Note: the PDK is modified. The flow below ran on IHP SG13G2 with a modified .lib file, in which the cells' delays, pin capacitances and power were randomly rescaled. The results are therefore not those of the original IHP SG13G2. The other PDK files (.lef, .gds, wire RC) are unchanged.

===== src/rtl/mac_job_controller.sv =====
// Job sequencer for the MAC datapath: accepts a job, streams its
// operand beats, waits out the pipeline latency, then presents the result.
module mac_job_controller #(
  parameter int MAC_CONF_WIDTH = 4,
  parameter int LEN_WIDTH      = 8,
  parameter int PIPE_DEPTH     = 3
) (
  input  logic                      clk,
  input  logic                      rst,
  input  logic                      cmd_valid,
  output logic                      cmd_ready,
  input  logic [MAC_CONF_WIDTH-1:0] cmd_cfg,
  input  logic [LEN_WIDTH-1:0]      cmd_len,
  input  logic                      op_valid,
  output logic                      op_ready,
  output logic                      mac_en,
  output logic [MAC_CONF_WIDTH-1:0] mac_cfg,
  output logic                      mac_acc_clr,
  output logic                      res_valid,
  input  logic                      res_ready,
  output logic                      cfg_err,
  output logic                      busy
);

  localparam int DW = $clog2(PIPE_DEPTH + 1);
  localparam logic [DW-1:0] DRN_LOAD = DW'(PIPE_DEPTH);

  typedef enum logic [1:0] {
    IDLE,
    RUN,
    DRAIN,
    DONE
  } state_t;

  state_t                    state_q, state_d;
  logic [LEN_WIDTH-1:0]      cnt_q, cnt_d;
  logic [DW-1:0]             drn_q, drn_d;
  logic [MAC_CONF_WIDTH-1:0] cfg_q, cfg_d;
  logic                      first_q, first_d;
  logic                      err_q, err_d;
  logic                      beat;

  always_ff @(posedge clk) begin
    if (rst) begin
      state_q <= IDLE;
      cnt_q   <= '0;
      drn_q   <= '0;
      cfg_q   <= '0;
      first_q <= 1'b1;
      err_q   <= 1'b0;
    end else begin
      state_q <= state_d;
      cnt_q   <= cnt_d;
      drn_q   <= drn_d;
      cfg_q   <= cfg_d;
      first_q <= first_d;
      err_q   <= err_d;
    end
  end

  assign beat = (state_q == RUN) && op_valid && !rst;

  always_comb begin
    state_d = state_q;
    cnt_d   = cnt_q;
    drn_d   = drn_q;
    cfg_d   = cfg_q;
    first_d = first_q;
    err_d   = 1'b0;
    unique case (state_q)
      IDLE: begin
        if (cmd_valid) begin
          cfg_d   = cmd_cfg;
          cnt_d   = cmd_len;
          first_d = 1'b1;
          // Reserved lane mode falls back to single lane
          if (cmd_cfg[1:0] == 2'b11) begin
            cfg_d[1:0] = 2'b00;
            err_d      = 1'b1;
          end
          if (cmd_len == '0) begin
            state_d = DRAIN;
            drn_d   = DRN_LOAD;
          end else begin
            state_d = RUN;
          end
        end
      end
      RUN: begin
        if (beat) begin
          cnt_d   = cnt_q - 1'b1;
          first_d = 1'b0;
          if (cnt_q == LEN_WIDTH'(1)) begin
            state_d = DRAIN;
            drn_d   = DRN_LOAD;
          end
        end
      end
      DRAIN: begin
        first_d = 1'b0;
        drn_d   = drn_q - 1'b1;
        if (drn_q == DW'(1)) state_d = DONE;
      end
      DONE: begin
        if (res_ready) state_d = IDLE;
      end
      default: state_d = IDLE;
    endcase
  end

  // A zero-length job still clears the accumulator, in its first drain cycle
  assign cmd_ready   = !rst && (state_q == IDLE);
  assign op_ready    = !rst && (state_q == RUN);
  assign mac_en      = beat;
  assign mac_acc_clr = (beat && first_q)
                    || (!rst && state_q == DRAIN && first_q);
  assign res_valid   = !rst && (state_q == DONE);
  assign busy        = !rst && (state_q != IDLE);
  assign mac_cfg     = cfg_q;
  assign cfg_err     = err_q;

endmodule

===== config.mk =====
export PLATFORM = ihp-sg13g2
export DESIGN_NAME = mac_job_controller
export DESIGN_NICKNAME = d
export VERILOG_FILES = /design/src/rtl/mac_job_controller.sv
export SDC_FILE = /design/constraint.sdc
export NUM_CORES = 1
export LEC_CHECK = 0
export ABC_AREA = 1
export BUFFER_PORTS_ARGS = -buffer_cell sg13g2_buf_2
export CAP_MARGIN = 25
export CORE_UTILIZATION = 45
export DETAILED_ROUTE_END_ITERATION = 10
export LIB_FILES = /design/modified/sg13g2_stdcell_typ_1p20V_25C.lib
export PLACE_DENSITY = 0.68
export SYNTH_ARGS = -nofsm -noshare
export SYNTH_HDL_FRONTEND = slang
export SYNTH_SLANG_ARGS = --single-unit

===== constraint.sdc =====
create_clock -name clk -period 2.7 [get_ports clk]
set_clock_uncertainty 0.05 [all_clocks]
set_input_delay 0.54 -clock clk [delete_from_list [all_inputs] [get_ports clk]]
set_output_delay 0.54 -clock clk [all_outputs]
set_load 0.005 [all_outputs]

===== ihp-sg13g2_excerpts/config.mk =====
# From ihp-sg13g2/config.mk (excerpt)
# A value set with ?= is a default, which the design's own settings replace.
export DONT_USE_CELLS += \
sg13g2_lgcp_1 \
sg13g2_sighold \
sg13g2_slgcp_1 \
sg13g2_dfrbp_2
export IO_PLACER_V ?= Metal2
export IO_PLACER_H ?= Metal3
export MIN_ROUTING_LAYER    ?= Metal2
export MAX_ROUTING_LAYER    ?= Metal5

===== ihp-sg13g2_excerpts/tech.lef =====
# From ihp-sg13g2/lef/sg13g2_tech.lef (excerpt)
LAYER Metal2
  TYPE ROUTING ;
  DIRECTION VERTICAL ;
  PITCH 0.48 ;
  WIDTH 0.20 ;
END Metal2
LAYER Metal3
  TYPE ROUTING ;
  DIRECTION HORIZONTAL ;
  PITCH 0.42 ;
  WIDTH 0.20 ;
END Metal3
LAYER Metal4
  TYPE ROUTING ;
  DIRECTION VERTICAL ;
  PITCH 0.48 ;
  WIDTH 0.20 ;
END Metal4
LAYER Metal5
  TYPE ROUTING ;
  DIRECTION HORIZONTAL ;
  PITCH 0.42 ;
  WIDTH 0.20 ;
END Metal5
# From ihp-sg13g2/lef/sg13g2_stdcell.lef (excerpt)
SITE CoreSite
  CLASS CORE ;
  SIZE 0.48 BY 3.78 ;
END CoreSite

===== ihp-sg13g2_excerpts/setRC.tcl =====
# From ihp-sg13g2/setRC.tcl (excerpt)
# Resistance in kohm and capacitance in pF, per um of wire. Final timing uses extracted values instead.
set_layer_rc -layer Metal2 -resistance 2.53519E-03 -capacitance 1.69121E-04
set_layer_rc -layer Metal3 -resistance 1.54329E-03 -capacitance 1.82832E-04
set_layer_rc -layer Metal4 -resistance 6.31424E-04 -capacitance 1.66454E-04
set_layer_rc -layer Metal5 -resistance 6.84051E-04 -capacitance 8.57431E-05
set_wire_rc -signal -resistance 2.07259E-03 -capacitance 1.73072E-04
set_wire_rc -clock -resistance 2.48603E-03 -capacitance 1.44812E-04

===== ihp-sg13g2_excerpts/modified/cells.lib =====
/* modified .lib (not the original values) */
/* Excerpt of the modified library that the flow read. Cells: for some kinds of gate, the type with
   the most instances after synthesis (run 1). Some cells of the worst setup path after layout (run
   1) are included. Some of that path's arcs have their delay table, with only the index points near
   the path's slews and loads. Where several tables fit an arc's edges, the slowest sets its delay;
   tables that set no delay on this path are left out. The other tables are samples, cut to their
   first index points. Everything else is left out. */
/* /design/modified/sg13g2_stdcell_typ_1p20V_25C.lib (modified) */
library (sg13g2_stdcell_typ_1p20V_25C) {
  delay_model : table_lookup;
  capacitive_load_unit (1,pf);
  leakage_power_unit : "1pW";
  time_unit : "1ns";
  voltage_unit : "1V";
  nom_voltage : 1.2;
  power_lut_template (POWER_7x7ds1) {
    variable_1 : input_transition_time;
    variable_2 : total_output_net_capacitance;
  }
  lu_table_template (TIMING_DELAY_7x7ds1) {
    variable_1 : input_net_transition;
    variable_2 : total_output_net_capacitance;
  }
  power_lut_template (passive_POWER_7x1ds1) {
    variable_1 : input_transition_time;
  }
  cell (sg13g2_a21oi_1) {
    area : 9.072;
    cell_leakage_power : 199.19;
    pin (Y) {
      direction : "output";
      function : "!((A1*A2)+B1)";
      max_capacitance : 0.3;
      timing () {
        related_pin : "B1";
        timing_sense : negative_unate;
        timing_type : combinational;
        when : "(A1 * !A2)";
        cell_fall (TIMING_DELAY_7x7ds1) {
          index_1 ("0.0966, 0.174");
          index_2 ("0.001, 0.0234");
          values ( \
            "0.0532987, 0.145833", \
            "0.0673273, 0.187573" \
          );
        }
      }
      internal_power () {
        related_pin : "B1";
        rise_power (POWER_7x7ds1) {
          index_1 ("0.0186, 0.0966, 0.174");
          index_2 ("0.001, 0.0234");
          values ( \
            "0.00235911, 0.00282981", \
            "0.00229658, 0.00256801", \
            "0.00245858, 0.00248748" \
          );
        }
      }
    }
    pin (A1) {
      direction : "input";
      capacitance : 0.00313448;
      rise_capacitance : 0.00310536;
      fall_capacitance : 0.0031636;
    }
    pin (A2) {
      direction : "input";
      capacitance : 0.00317147;
      rise_capacitance : 0.00321965;
      fall_capacitance : 0.00312329;
    }
    pin (B1) {
      direction : "input";
      capacitance : 0.00299342;
      rise_capacitance : 0.00306675;
      fall_capacitance : 0.0029201;
    }
  }
  cell (sg13g2_and2_1) {
    area : 9.072;
    cell_leakage_power : 158.251;
    pin (X) {
      direction : "output";
      function : "(A*B)";
      max_capacitance : 0.3;
      timing () {
        related_pin : "A";
        timing_sense : positive_unate;
        timing_type : combinational;
        cell_rise (TIMING_DELAY_7x7ds1) {
          index_1 ("0.0186, 0.0966, 0.174");
          index_2 ("0.001, 0.0234");
          values ( \
            "0.0616567, 0.125626", \
            "0.0915931, 0.156468", \
            "0.111238, 0.176881" \
          );
        }
      }
    }
    pin (A) {
      direction : "input";
      capacitance : 0.00203405;
      rise_capacitance : 0.0020355;
      fall_capacitance : 0.00203259;
    }
    pin (B) {
      direction : "input";
      capacitance : 0.0020289;
      rise_capacitance : 0.0020716;
      fall_capacitance : 0.00198619;
    }
  }
  cell (sg13g2_buf_1) {
    area : 7.2576;
    cell_leakage_power : 156.65;
    pin (X) {
      direction : "output";
      function : "A";
      max_capacitance : 0.3;
    }
    pin (A) {
      direction : "input";
      capacitance : 0.00183335;
      rise_capacitance : 0.00185711;
      fall_capacitance : 0.00180958;
    }
  }
  cell (sg13g2_buf_2) {
    area : 9.072;
    pin (X) {
      direction : "output";
      function : "A";
      max_capacitance : 0.6;
      timing () {
        related_pin : "A";
        timing_sense : positive_unate;
        timing_type : combinational;
        cell_rise (TIMING_DELAY_7x7ds1) {
          index_1 ("0.0186, 0.0966");
          index_2 ("0.001, 0.0468");
          values ( \
            "0.0560683, 0.126202", \
            "0.0935084, 0.164723" \
          );
        }
      }
    }
    pin (A) {
      direction : "input";
      capacitance : 0.0021216;
      rise_capacitance : 0.00215703;
      fall_capacitance : 0.00208617;
    }
  }
  cell (sg13g2_dfrbpq_1) {
    area : 48.9888;
    cell_leakage_power : 903.613;
    pin (Q) {
      direction : "output";
      function : "IQ";
      max_capacitance : 0.3;
      timing () {
        related_pin : "CLK";
        timing_sense : non_unate;
        timing_type : rising_edge;
        cell_rise (TIMING_DELAY_7x7ds1) {
          index_1 ("0.0186, 0.0966");
          index_2 ("0.0234, 0.039");
          values ( \
            "0.307963, 0.368172", \
            "0.360986, 0.421356" \
          );
        }
      }
    }
    pin (CLK) {
      direction : "input";
      capacitance : 0.00224344;
      rise_capacitance : 0.00240517;
      fall_capacitance : 0.00205475;
      internal_power () {
        rise_power (passive_POWER_7x1ds1) {
          index_1 ("0.0186, 0.0966, 0.174");
          values ( \
            "0.00817463, 0.00788877, 0.00790831" \
          );
        }
      }
    }
    pin (D) {
      direction : "input";
      capacitance : 0.00114989;
      rise_capacitance : 0.00114172;
      fall_capacitance : 0.00115807;
    }
    pin (RESET_B) {
      direction : "input";
      capacitance : 0.00412019;
      rise_capacitance : 0.00412824;
      fall_capacitance : 0.00411349;
    }
    ff (IQ,IQN) {
      clear : "RESET_B'";
      clocked_on : "CLK";
      next_state : "D";
    }
  }
  cell (sg13g2_inv_1) {
    area : 5.4432;
    cell_leakage_power : 117.186;
    pin (Y) {
      direction : "output";
      function : "!(A)";
      max_capacitance : 0.3;
    }
    pin (A) {
      direction : "input";
      capacitance : 0.00329757;
      rise_capacitance : 0.00335708;
      fall_capacitance : 0.00323807;
    }
  }
  cell (sg13g2_inv_2) {
    area : 7.2576;
    pin (Y) {
      direction : "output";
      function : "!(A)";
      max_capacitance : 0.6;
      timing () {
        related_pin : "A";
        timing_sense : negative_unate;
        timing_type : combinational;
        cell_fall (TIMING_DELAY_7x7ds1) {
          index_1 ("0.174, 0.3294");
          index_2 ("0.001, 0.0468, 0.078");
          values ( \
            "0.038666, 0.136071, 0.176051", \
            "0.0485395, 0.181688, 0.233112" \
          );
        }
      }
    }
    pin (A) {
      direction : "input";
      capacitance : 0.00652611;
      rise_capacitance : 0.00664286;
      fall_capacitance : 0.00640935;
    }
  }
  cell (sg13g2_inv_4) {
    area : 10.8864;
    pin (Y) {
      direction : "output";
      function : "!(A)";
      max_capacitance : 1.2;
      timing () {
        related_pin : "A";
        timing_sense : negative_unate;
        timing_type : combinational;
        cell_fall (TIMING_DELAY_7x7ds1) {
          index_1 ("0.0966, 0.174");
          index_2 ("0.001, 0.0936");
          values ( \
            "0.0287823, 0.105909", \
            "0.0359405, 0.136464" \
          );
        }
      }
    }
    pin (A) {
      direction : "input";
      capacitance : 0.0129043;
      rise_capacitance : 0.0131356;
      fall_capacitance : 0.0126728;
    }
  }
  cell (sg13g2_nand2_1) {
    area : 7.2576;
    cell_leakage_power : 175.49;
    pin (Y) {
      direction : "output";
      function : "!(A*B)";
      max_capacitance : 0.3;
      timing () {
        related_pin : "A";
        timing_sense : negative_unate;
        timing_type : combinational;
        cell_rise (TIMING_DELAY_7x7ds1) {
          index_1 ("0.0186, 0.0966, 0.174");
          index_2 ("0.001, 0.0234");
          values ( \
            "0.034077, 0.13029", \
            "0.0655584, 0.194269", \
            "0.081269, 0.244962" \
          );
        }
      }
    }
    pin (A) {
      direction : "input";
      capacitance : 0.00279935;
      rise_capacitance : 0.00283981;
      fall_capacitance : 0.00275889;
    }
    pin (B) {
      direction : "input";
      capacitance : 0.00288878;
      rise_capacitance : 0.00300315;
      fall_capacitance : 0.00277439;
    }
  }
  cell (sg13g2_nor2_1) {
    area : 7.2576;
    cell_leakage_power : 173.31;
    pin (Y) {
      direction : "output";
      function : "!(A+B)";
      max_capacitance : 0.3;
      internal_power () {
        related_pin : "B";
        rise_power (POWER_7x7ds1) {
          index_1 ("0.0186, 0.0966");
          index_2 ("0.001, 0.0234");
          values ( \
            "0.00246908, 0.0029309", \
            "0.00237688, 0.00265092" \
          );
        }
      }
    }
    pin (A) {
      direction : "input";
      capacitance : 0.00243254;
      rise_capacitance : 0.00240974;
      fall_capacitance : 0.00245534;
    }
    pin (B) {
      direction : "input";
      capacitance : 0.00233525;
      rise_capacitance : 0.00239422;
      fall_capacitance : 0.00227627;
    }
  }
  cell (sg13g2_nor2_2) {
    area : 10.8864;
    pin (Y) {
      direction : "output";
      function : "!(A+B)";
      max_capacitance : 0.3;
      timing () {
        related_pin : "B";
        timing_sense : negative_unate;
        timing_type : combinational;
        cell_rise (TIMING_DELAY_7x7ds1) {
          index_1 ("0.0186, 0.0966");
          index_2 ("0.0234, 0.039, 0.0648");
          values ( \
            "0.102297, 0.149324, 0.226354", \
            "0.137239, 0.185323, 0.262892" \
          );
        }
      }
    }
    pin (A) {
      direction : "input";
      capacitance : 0.00464266;
      rise_capacitance : 0.00460608;
      fall_capacitance : 0.00467923;
    }
    pin (B) {
      direction : "input";
      capacitance : 0.00448346;
      rise_capacitance : 0.0046009;
      fall_capacitance : 0.00436601;
    }
  }
  cell (sg13g2_o21ai_1) {
    area : 9.072;
    cell_leakage_power : 216.554;
    pin (Y) {
      direction : "output";
      function : "!((A1+A2)*B1)";
      max_capacitance : 0.3;
      timing () {
        related_pin : "A1";
        timing_sense : negative_unate;
        timing_type : combinational;
        cell_rise (TIMING_DELAY_7x7ds1) {
          index_1 ("0.0186, 0.0966, 0.174");
          index_2 ("0.001, 0.0234, 0.039");
          values ( \
            "0.0621626, 0.207973, 0.307815", \
            "0.0886739, 0.23811, 0.338215", \
            "0.105912, 0.263901, 0.364373" \
          );
        }
      }
    }
    pin (A1) {
      direction : "input";
      capacitance : 0.00279839;
      rise_capacitance : 0.00287527;
      fall_capacitance : 0.0027215;
    }
    pin (A2) {
      direction : "input";
      capacitance : 0.0027727;
      rise_capacitance : 0.00292786;
      fall_capacitance : 0.00261754;
    }
    pin (B1) {
      direction : "input";
      capacitance : 0.00266399;
      rise_capacitance : 0.00273868;
      fall_capacitance : 0.0025893;
    }
  }
  cell (sg13g2_tiehi) {
    area : 7.2576;
    cell_leakage_power : 91.7444;
    pin (L_HI) {
      direction : "output";
      function : "1";
    }
  }
  cell (sg13g2_xnor2_1) {
    area : 14.5152;
    cell_leakage_power : 294.098;
    pin (Y) {
      direction : "output";
      function : "!(A^B)";
      max_capacitance : 0.3;
      timing () {
        related_pin : "A";
        timing_sense : non_unate;
        timing_type : combinational;
        cell_rise (TIMING_DELAY_7x7ds1) {
          index_1 ("0.0186, 0.0966");
          index_2 ("0.001, 0.0234, 0.039");
          values ( \
            "0.0620116, 0.212513, 0.315036", \
            "0.0934091, 0.249185, 0.352122" \
          );
        }
      }
    }
    pin (A) {
      direction : "input";
      capacitance : 0.00624019;
      rise_capacitance : 0.00627703;
      fall_capacitance : 0.00620335;
    }
    pin (B) {
      direction : "input";
      capacitance : 0.00564802;
      rise_capacitance : 0.00567167;
      fall_capacitance : 0.00562438;
    }
  }
}

The following results are with the modified .lib, not the original.
**Cells and area after synthesis (run 1), for the excerpt's cell types**

Instances and area:

| cell | count | area (um^2) |
|---|---|---|
| nor2_1 | 41 | 297.6 |
| inv_1 | 20 | 108.9 |
| dfrbpq_1 | 18 | 881.8 |
| a21oi_1 | 18 | 163.3 |
| o21ai_1 | 17 | 154.2 |
| nand2_1 | 13 | 94.3 |
| nor2_2 | 6 | 65.3 |
| and2_1 | 4 | 36.3 |
| buf_1 | 2 | 14.5 |
| inv_2 | 2 | 14.5 |
| xnor2_1 | 1 | 14.5 |
| inv_4 | 1 | 10.9 |
| tiehi | 1 | 7.3 |
| types not in the excerpt (10) | 20 | 215.9 |
| all cells | 164 | 2079.3 |

**Cell delays on the worst setup path of the routed design (run 1)**

With extracted wires. A load is pins plus wire; the timer also models wire resistance, so a delay can differ from the table's value at that load.

- Kind: reg-to-output
- Launch clock arrival: 0.1812 ns

Arcs:

| cell | pins | edges | wire delay to the input (ns) | input slew (ns) | fanout | load capacitance (pF) | arc delay (ns) |
|---|---|---|---|---|---|---|---|
| dfrbpq_1 | CLK -> Q | rise -> rise | 0.0000 | 0.0527 | 4 | 0.0259 | 0.3404 |
| inv_4 | A -> Y | rise -> fall | 0.0005 | 0.1541 | 4 | 0.0178 | 0.0512 |
| nor2_2 | B -> Y | fall -> rise | 0.0001 | 0.0356 | 8 | 0.0401 | 0.1599 |
| inv_2 | A -> Y | rise -> fall | 0.0009 | 0.1850 | 7 | 0.0308 | 0.1042 |
| nor3_1 | C -> Y | fall -> rise | 0.0003 | 0.0812 | 2 | 0.0101 | 0.1627 |
| a21oi_1 | B1 -> Y | rise -> fall | 0.0001 | 0.1682 | 1 | 0.0034 | 0.0790 |
| nor2_1 | B -> Y | fall -> rise | 0.0000 | 0.0680 | 1 | 0.0025 | 0.0614 |
| buf_2 | A -> X | rise -> rise | 0.0000 | 0.0503 | 1 | 0.0126 | 0.0890 |

- Data arrival time: 1.2310 ns
- Required time: 2.1100 ns
- Setup slack: 0.8790 ns

The following results are with the modified .lib, not the original.
==> results by group, run 1 <==
Critical path
  • CP top delay family: simple AND/OR/NAND/NOR gates
  • Worst EP arrival: ~1.2 ns
  • Crit start category: flop
  • Critical R2R Launch: state_q[1]$_SDFFE_PP0P_
  • Reg2reg end: cnt_q[5]$_SDFFE_PP0P_
  • Slowest cell on the critical path: dfrbpq_1
  • CP Capture Type: output pin
  • Flop-to-flop setup slack: about 1.3 ns
  • CP required: 2.11 ns
  • Critical path peak fanout: 8
  • Buffers and inverters on the worst path: 3
  • CP cell instances: inv_4 > nor2_2 > inv_2 > nor3_1 > a21oi_1 > nor2_1 > buf_2
  • Slowest stage delay, CP: between 0.3 and 0.4 ns
  • R2R depth: 10
  • Setup CP Type: reg2out

Global routing
  • Remaining global-route overflow: 0
  • Initial antenna violation count: 0
  • Vias in the first global route: 1176
  • Global-route wire length before repair: roughly 6700 um
  • Total GRT Usage: 0.0577
  • Pin count of the biggest net entering global routing: 9

Layout
  • Most common cell after layout, fill and taps aside: nor2_1
  • Layout area overhead: 19.6%
  • Most frequent cells in the layout: nor2_1 (41), buf_2 (34), inv_1 (20)
  • Share of cells above drive strength 1: 0.209
  • Filler cell count: roughly 270
  • Layout Nets: between 200 and 250
  • Layout Utilization: 0.572
  • N_diodes: 0

STA
  • RSZ-0062 raised after global routing: no
  • Max Slew Vio Count: 0
  • Final min period: 1.82 ns
  • # setup viols final: 0
  • Final clock period utilization by the worst path: 0.674
  • Worst Tran Pin Value: ~0.24 ns
  • Fmax achieved: approximately 550 MHz
  • Headroom to the max-slew limit: 0.906
  • Max-fanout violation count: 0
  • Final hold vios: 0
  • Final setup TNS: 0 ns

CTS
  • CTS max path bufs: 2
  • CTS-repair resized insts: 0
  • CTS tree: done
  • Post-CTS setup buffer count: 0
  • Clock latency at the later pin of the worst-skew pair: roughly 0.18 ns
  • Clock sinks: 18
  • Hold_buf cts: 0
  • Num CTS Buffers: 5
  • H-tree Lvls: 2
  • Worst-path clk slew: roughly 0.050 ns
  • Clk root buf: buf_2

Pwr
  • Flop pwr share: 0.457
  • Static Leak: 198 nW
  • Internal power: about 570 uW
  • Switching pwr: 360 uW
  • Max VDD drop: roughly 2100 uV
  • Comb pwr share: 0.438
  • Sw Ratio: 0.388
  • Power Density: 373 nW/um^2
  • Clock network fraction of design power: 0.105

Floorplan
  • Core footprint: approximately 4300 um^2
  • Tap cells: 0
  • Cell Rows: 17
  • Total die area: 10600 um^2
  • Chip width: around 100 um
  • Initial core utilization: 0.478
  • Die Height: 103 um
  • Boundary pin count: 28

Routing
  • WL/cell: 18.6 um
  • DR iter-0 viols: 43
  • DR vias: between 1000 and 1500
  • Metal3 Routed Length: between 1500 and 2000 um
  • Drt first pass iters: 4
  • DRT Wirelength: around 4000 um
  • Metal4 wire length: between 80 and 90 um
  • Routed Antenna Nets: 0
  • Drt drc: 0
  • Vias per inst: between 5 and 6
  • Metal2 wire length: 2130 um

Place
  • Final Wtd Congestion: around 0.52
  • Post-DP HPWL: roughly 3300 um
  • Number of port buffers: 27

Min path
  • Hold path cells: 2
  • Hold path start: first_q$_SDFFE_PP1P_
  • Hold Crit Class: reg2reg
  • WHS Endpoint: first_q$_SDFFE_PP1P_

Synthesis
  • Leading area contributor after synthesis: dfrbpq_1
  • Mean Syn Cell Area: roughly 13 um^2
  • Synthesized flop and latch total: 18
  • Sequential cell area fraction in the yosys report: 0.424
  • Area share of the largest cell type after synthesis: 0.424
  • Top cells by area, synth: dfrbpq_1 (42%), nor2_1 (14%), a21oi_1 (7.9%)
  • Cell area after synthesis: roughly 2100 um^2
  • Cells after Synth: 164
  • Ys Warns: 1
  • Synth unique cells: 23

Job
  • Max-cap violation count: 0

Outcome
  • Status: complete, no violations
[state kept, by name (all words and copies together), names as in the netlist]
signal   cells
mac_cfg      4
first_q      1
cfg_err      1
drn_q        2
cnt_q        8
state_q      2
[cell usage after synthesis, drive strengths merged]
master  number
a21oi       18
a22oi        1
and2         4
buf          4
dfrbpq      18
inv         23
nand2       13
nand2b       1
nand3        1
nor2        47
nor2b        4
nor3        10
nor4         1
o21ai       17
tiehi        1
xnor2        1
[power groups by stage]
stage,clock network [mW],logic [mW],registers (mW)
after floorplan,0,0.321,0.411
after global placement,0,0.389,0.426
after detailed placement,0,0.404,0.429
after CTS,0.102,0.406,0.425
after global routing,0.114,0.471,0.433
final,0.0976,0.407,0.424
[metrics by stage]
step / hold slack [ns] / cell area [um^2] / total power, mW / setup slack, ns / instances
after detailed placement: 0.311 / 2420 / 0.833 / 0.877 / 208
final: 0.326 / 2490 / 0.929 / 0.879 / 215
after floorplan: 0.293 / 2200 / 0.732 / 1.26 / 181
after CTS: 0.334 / 2490 / 0.933 / 0.871 / 215
after global routing: 0.384 / 2490 / 1.02 / 0.761 / 215
after global placement: 0.310 / 2420 / 0.815 / 0.957 / 208
[worst max path at each step]
stage                             to  cells after the start                    start  slack (ns)
2_1_floorplan            mac_acc_clr                      7  state_q[0]$_SDFFE_PP0P_        1.26
3_3_place_gp   cnt_q[5]$_SDFFE_PP0P_                     11                      rst        0.96
3_5_place_dp   cnt_q[5]$_SDFFE_PP0P_                     11                      rst        0.88
4_1_cts                  mac_acc_clr                      7  state_q[0]$_SDFFE_PP0P_        0.87
5_1_grt                  mac_acc_clr                      7  state_q[0]$_SDFFE_PP0P_        0.76
6_report                 mac_acc_clr                      7  state_q[0]$_SDFFE_PP0P_        0.88
[cells by family after synthesis]
logic type,Yosys count,synth area share
AND/OR/NAND/NOR,81,0.318
flip-flops,18,0.424
AO/OA/AOI/OAI,36,0.158
other,1,0.00349
buffers and inverters,27,0.0899
XOR/XNOR,1,0.00698
[layer usage]
metal	vias up	track usage	part of all wire
Metal1	616	-	-
Metal2	468	0.143	0.53
Metal3	22	0.0928	0.45
Metal4	0	0.00138	0.020
Metal5	-	0	0
[worst register-to-register path, delay by kind of cell (launching register included)]
family / cells / stage delay, ns
AOI/OAI and AO/OA: 1 / 0.05
buffers and inverters: 3 / 0.26
DFF: 1 / 0.33
and+or+nand+nor: 6 / 0.58
[cell type report]
cell class	count	area, um^2	area share
multi-input combinational	118	1000	0.403
inverter	23	134	0.0540
sequential	18	882	0.354
tie	18	131	0.0525
clock buffer	7	63.5	0.0255
timing repair buffer	31	274	0.110
Power figures use the tool's default switching activity.
==> inputs of run 2 (changes only) <==
- PLACE_DENSITY: 0.68 -> 0.71
- clock period: 2.7 -> 1.6 ns (I/O delays scaled with it)
The following results are with the modified .lib, not the original.
==> results by group, run 2 (synthesized netlist as in run 1, its figures left out) <==
CTS
  • Clk root buf: buf_2
  • Clock latency at the later pin of the worst-skew pair: 0.18 ns (about the same)
  • Num CTS Buffers: 5 (unchanged)
  • Worst-path clk slew: 0.05 ns (about the same)
  • CTS tree: done
  • CTS max path bufs: 2 (unchanged)
  • H-tree Lvls: 2 (unchanged)
  • Clock sinks: 18 (unchanged)

Critical path
  • Slowest cell on the critical path: dfrbpq_2
  • CP required: 1.23 ns (-0.88 ns)
  • Slowest stage delay, CP: 0.31 ns (-0.03 ns)
  • Buffers and inverters on the worst path: 3 (unchanged)
  • Critical path peak fanout: 7 (-1)
  • Worst EP arrival: 1.10 ns (-0.13 ns)
  • CP top delay family: simple AND/OR/NAND/NOR gates
  • Setup CP Type: reg2out
  • CP Capture Type: output pin
  • Crit start category: flop
  • CP cell instances: inv_4 > nor2_2 > inv_2 > nor3_1 > a21oi_1 > nor2_1 > buf_2

Layout
  • Largest Register: cnt_q
  • Share of cells above drive strength 1: 0.210 (+0.000743)
  • Final Cell Area: 2520 um^2 (+1.2%)
  • Layout Cells excl Fill: 219 (+1.9%)
  • Largest register FFs: 8 (unchanged)
  • Layout Nets: 236 (+1.7%)
  • Most frequent cells in the layout: nor2_1 (41), buf_2 (34), inv_1 (20), a21oi_1 (18), tiehi (18)
  • Layout area overhead: 21.1%
  • N_diodes: 0 (unchanged)
  • Most common cell after layout, fill and taps aside: nor2_1

Routing
  • Vias per inst: 5.25 (+2.1%)
  • Routed Antenna Nets: 0 (unchanged)
  • Drt drc: 0 (unchanged)
  • DR iter-0 viols: 78 (+81%)
  • DRT Wirelength: 4020 um (+0.32%)
  • Drt first pass iters: 4 (unchanged)
  • WL/cell: 18.3 um (-1.5%)
  • DR vias: 1150 (+4.0%)

Place
  • Number of port buffers: 27 (unchanged)
  • Placed cell area: 2420 um^2 (unchanged)
  • Final Wtd Congestion: 0.491 (-5.7%)
  • Post-DP HPWL: 3270 um (-2.0%)
  • Cells after DPL: 208 (unchanged)

STA
  • # setup viols final: 0 (unchanged)
  • WHS: 0.270 ns (-0.0566 ns)
  • Final hold vios: 0 (unchanged)
  • Headroom to the max-slew limit: 0.914 (+0.00828)
  • Final clock period utilization by the worst path: 0.918
  • Final min period: about 1.5 ns
  • Max-fanout violation count: 0 (unchanged)
  • Fmax achieved: 680 MHz
  • Final setup TNS: 0 ns (unchanged)
  • Worst Tran Pin Value: 0.215 ns (-0.0208 ns)
  • RSZ-0062 raised after global routing: no
  • Max Slew Vio Count: 0 (unchanged)

Floorplan
  • Die Height: 103 um (unchanged)
  • Core footprint: 4350 um^2 (unchanged)
  • Chip width: 103 um (unchanged)
  • Total die area: 10600 um^2 (unchanged)
  • Cell Rows: 17 (unchanged)
  • Boundary pin count: 28 (unchanged)
  • Tap cells: 0 (unchanged)
  • Initial core utilization: 0.478 (unchanged)

Pwr
  • Power Density: 628 nW/um^2 (+68%)
  • Switching pwr: 609 uW (+69%)
  • Flop pwr share: 0.453 (-0.004)
  • Internal power: 972 uW (+71%)
  • Comb pwr share: 0.443 (+0.005)
  • Max VDD drop: 4790 uV (+130%)
  • Sw Ratio: 0.385 (-0.00257)
  • Static Leak: 194 nW (-1.9%)
  • Clock network fraction of design power: 0.104 (about the same)

Global routing
  • Pin count of the biggest net entering global routing: 9 (unchanged)
  • Global-route wire length before repair: 6620 um (-0.66%)
  • Initial antenna violation count: 0 (unchanged)
  • Total GRT Usage: 0.0571 (-0.000590)
  • Vias in the first global route: 1166 (-0.85%)
  • Remaining global-route overflow: 0 (unchanged)

Outcome
  • Status: complete, no violations

Min path
  • Hold Crit Class: in2reg

Job
  • Max-cap violation count: 0 (unchanged)
==> run 2: path summary, 6_finish.rpt <==
path	startpoint	to	slack [ns]	depth (start not counted)
max	state_q[0]$_SDFFE_PP0P_	mac_acc_clr	0.13	7
min	cmd_cfg[3]	mac_cfg[3]$_SDFFE_PP0P_	0.27	3
max reg2reg	state_q[1]$_SDFFE_PP0P_	cnt_q[5]$_SDFFE_PP0P_	0.25	10
min reg2reg	first_q$_SDFFE_PP1P_	first_q$_SDFFE_PP1P_	0.33	2
==> run 2: layout make-up <==
type                    count  area, um^2
inverters                  23         134
repair buffers             35         303
multi-input cells         118        1000
tie cells                  18         131
clock buffers               7        63.5
flip-flops and latches     18         884
fillers                   272        1830
==> run 2: routing by layer <==
layer   wire length, um  part of all wire  global-route usage  vias to the layer above
Metal1                -                 -                   -                      625
Metal2             2210              0.55               0.155                      492
Metal3             1670              0.42              0.0829                       33
Metal4              137             0.034                   0                        0
Metal5                0                 0                   0                        -
==> run 2: worst min-delay path: stages <==
cell and delay [ns]:
buf_2 0.06, inv_1 0.03, a21oi_1 0.06
==> run 2: power by group through the flow <==
stage,sequential (mW),clock [mW],combinational (mW)
2_1_floorplan,0.693,0,0.541
3_3_place_gp,0.719,0,0.658
3_5_place_dp,0.721,0,0.679
4_1_cts,0.714,0.171,0.681
5_1_grt,0.731,0.194,0.809
6_report,0.716,0.164,0.700
==> run 2: stage by stage <==
| stage | util | setup slack, ns | power (mW) |
|---|---|---|---|
| floorplan | - | 0.380 | 1.23 |
| global placement | 0.557 | 0.234 | 1.38 |
| detailed placement | 0.557 | 0.246 | 1.40 |
| CTS | 0.572 | 0.0178 | 1.57 |
| global route | 0.579 | 0.0140 | 1.73 |
| finish | 0.579 | 0.130 | 1.58 |
==> run 2: what timing repair did <==
item | in CTS | in global routing
gates resized for setup | 0 | 1
hold buffers | 0 | 0
setup buffers | 0 | 4
endpoints found under the setup margin | 0 | 2
==> inputs of run 3 (changes only) <==
- ABC_AREA: 1 -> default
- CORE_MARGIN: default -> 24
- CORE_UTILIZATION: 45 -> 50
- PLACE_DENSITY: 0.71 -> 0.77
The following results are with the modified .lib, not the original.
==> results by group, run 3 <==
Critical path
  • Critical path peak fanout: 4 (-3)
  • Buffers and inverters on the worst path: 0 (-3)
  • Slowest cell on the critical path: or3_1
  • Crit start category: flop
  • Slowest stage delay, CP: 0.29 ns (-0.02 ns)
  • CP required: 1.58 ns (+0.35 ns)
  • CP Capture Type: flop
  • CP cell instances: or3_1 > or4_1 > a221oi_1 > mux2_1
  • Worst EP arrival: 1.49 ns (+0.39 ns)
  • CP top delay family: simple AND/OR/NAND/NOR gates
  • Setup CP Type: reg2reg

Routing
  • Drt drc: 0 (unchanged)
  • Drt first pass iters: 4 (unchanged)
  • Routed Antenna Nets: 0 (unchanged)
  • DRT Wirelength: 4920 um (+23%)
  • Metal3 Routed Length: 2220 um (+33%)
  • WL/cell: 23.4 um (+28%)
  • DR iter-0 viols: 62 (-21%)
  • Vias per inst: 6.10 (+16%)
  • DR vias: 1281 (+11%)
  • Metal2 wire length: 2530 um (+15%)
  • Metal4 wire length: 148 um (+8.0%)

STA
  • Headroom to the max-slew limit: 0.888 (-0.0268)
  • Max Slew Vio Count: 0 (unchanged)
  • Max-fanout violation count: 0 (unchanged)
  • Worst Tran Pin Value: 0.282 ns (+0.0672 ns)
  • Fmax achieved: 663 MHz (-2.5%)
  • Final clock period utilization by the worst path: 0.942 (+0.0235)
  • Final setup TNS: 0 ns (unchanged)
  • # setup viols final: 0 (unchanged)
  • Final hold vios: 0 (unchanged)
  • RSZ-0062 raised after global routing: no
  • Final min period: 1.51 ns (+0.0376 ns)

Layout
  • Layout Utilization: 0.660 (+0.0808)
  • Share of cells above drive strength 1: 0.186 (-0.0243)
  • Most common cell after layout, fill and taps aside: buf_2
  • Largest Register: cnt_q
  • Layout area overhead: 19.6%
  • N_diodes: 0 (unchanged)
  • Largest register FFs: 8 (unchanged)
  • Final Cell Area: 2640 um^2 (+5.0%)
  • Most frequent cells in the layout: buf_2 (35), dfrbpq_1 (18), tiehi (18), a21oi_1 (16), o21ai_1 (16)
  • Layout Nets: 227 (-3.8%)

Pwr
  • Flop pwr share: 0.518 (+0.065)
  • Internal power: 735 uW (-24%)
  • Tot Pwr: 1.08 mW (-32%)
  • Switching pwr: 341 uW (-44%)
  • Clock network fraction of design power: 0.154 (+0.050)
  • Static Leak: 152 nW (-22%)
  • Comb pwr share: 0.328 (-0.115)
  • Power Density: 407 nW/um^2 (-35%)
  • Sw Ratio: 0.317 (-0.0686)
  • Max VDD drop: 3280 uV (-32%)

Floorplan
  • Core footprint: 4010 um^2 (-7.9%)
  • Die Height: 114 um (+11%)
  • Initial core utilization: 0.552 (+0.0735)
  • Total die area: 13100 um^2 (+24%)
  • Boundary pin count: 28 (unchanged)
  • Chip width: 114 um (+11%)
  • Cell Rows: 16 (-1)
  • Tap cells: 0 (unchanged)

Synthesis
  • Leading area contributor after synthesis: dfrbpq_1
  • Most common cell in the netlist: dfrbpq_1
  • Synth unique cells: 29 (+26%)
  • Cells after Synth: 153 (-6.7%)
  • Post-synth top flop: dfrbpq_1
  • Area share of the largest cell type after synthesis: 0.399 (-0.0251)
  • Mean Syn Cell Area: 14.4 um^2 (+14%)
  • Synth top cells by count: dfrbpq_1 (18), a21oi_1 (16), o21ai_1 (16)
  • Synthesized flop and latch total: 18 (unchanged)
  • Ys Warns: 1 (unchanged)
  • Top cells by area, synth: dfrbpq_1 (40%), a21oi_1 (6.6%), o21ai_1 (6.6%)
  • Sequential cell area fraction in the yosys report: 0.399 (-0.0251)
  • Cell area after synthesis: 2210 um^2 (+6.3%)

Place
  • Post-DP HPWL: 3950 um (+21%)
  • Placed cell area: 2570 um^2 (+6.1%)
  • Final Wtd Congestion: 0.496 (+1.2%)
  • Number of port buffers: 27 (unchanged)

Min path
  • Hold Crit Class: in2reg

Global routing
  • Initial antenna violation count: 0 (unchanged)
  • Global-route wire length before repair: 7740 um (+17%)
  • Vias in the first global route: 1319 (+13%)
  • Remaining global-route overflow: 0 (unchanged)
  • Pin count of the biggest net entering global routing: 9 (unchanged)
  • Total GRT Usage: 0.0535 (-0.00364)

CTS
  • CTS max path bufs: 2 (unchanged)
  • Hold_buf cts: 0 (unchanged)
  • Clk root buf: buf_2
  • Clock latency at the later pin of the worst-skew pair: 0.18 ns (about the same)
  • CTS tree: done
  • Worst-path clk slew: 0.06 ns (about the same)
  • Num CTS Buffers: 5 (unchanged)
  • H-tree Lvls: 2 (unchanged)
  • Clock sinks: 18 (unchanged)

Job
  • Max-cap violation count: 0 (unchanged)

Outcome
  • Status: complete, no violations
-- run 3: final timing paths --
path | startpoint | end | slack, ns | cells after the start
setup reg to reg | cnt_q[7]$_SDFFE_PP0P_ | state_q[0]$_SDFFE_PP0P_ | 0.09 | 4
hold reg to reg | mac_cfg[0]$_SDFFE_PP0P_ | mac_cfg[0]$_SDFFE_PP0P_ | 0.38 | 2
setup / recovery | cnt_q[7]$_SDFFE_PP0P_ | state_q[0]$_SDFFE_PP0P_ | 0.09 | 4
hold / removal | cmd_cfg[0] | cfg_err$_SDFF_PP0_ | 0.26 | 2
-- run 3: worst register-to-register path, delay by kind of cell (launching register included) --
family / cells / stage delay (ns)
compound gates: 1 / 0.23
mux: 1 / 0.23
flops: 1 / 0.28
simple gates: 2 / 0.56
-- run 3: final cells by class --
type	instances	area, um^2
fill	224	1360
sequential	18	882
inverter	6	32.7
multi-input combinational	118	1170
timing repair buffer	43	363
tie	18	131
clock buffer	7	63.5
-- run 3: timing repair --
action,4_1_cts,5_1_grt
endpoints found under the setup margin,0,3
setup buffers,0,0
resized for setup,0,2
-- run 3: power groups by stage --
stage	combinational, mW	clock, mW	sequential (mW)
floorplan	0.257	0	0.545
global placement	0.333	0	0.562
detailed placement	0.340	0	0.562
CTS	0.342	0.171	0.555
global route	0.392	0.188	0.563
finish	0.353	0.166	0.558
-- run 3: layer usage --
metal | share of wire | vias to the layer above | track usage
Metal5 | 0.0039 | - | 0
Metal4 | 0.030 | 2 | 0.000369
Metal3 | 0.45 | 29 | 0.0907
Metal2 | 0.51 | 586 | 0.127
Metal1 | - | 664 | -
-- run 3: cells by family after synthesis --
| logic type | synth area share |
|---|---|
| and+or+nand+nor | 0.314 |
| AOI/OAI and AO/OA | 0.198 |
| DFF | 0.399 |
| buffers and inverters | 0.0698 |
| muxes | 0.0164 |
| other | 0.00328 |
-- run 3: through the flow --
| step | std cells | hold slack [ns] | setup WS (ns) |
|---|---|---|---|
| after floorplan | 170 | 0.338 | 0.200 |
| after global placement | 203 | 0.353 | 0.103 |
| after detailed placement | 203 | 0.362 | 0.0540 |
| after CTS | 210 | 0.257 | 0.0882 |
| after global routing | 210 | 0.243 | 0.0102 |
| final | 210 | 0.264 | 0.0928 |
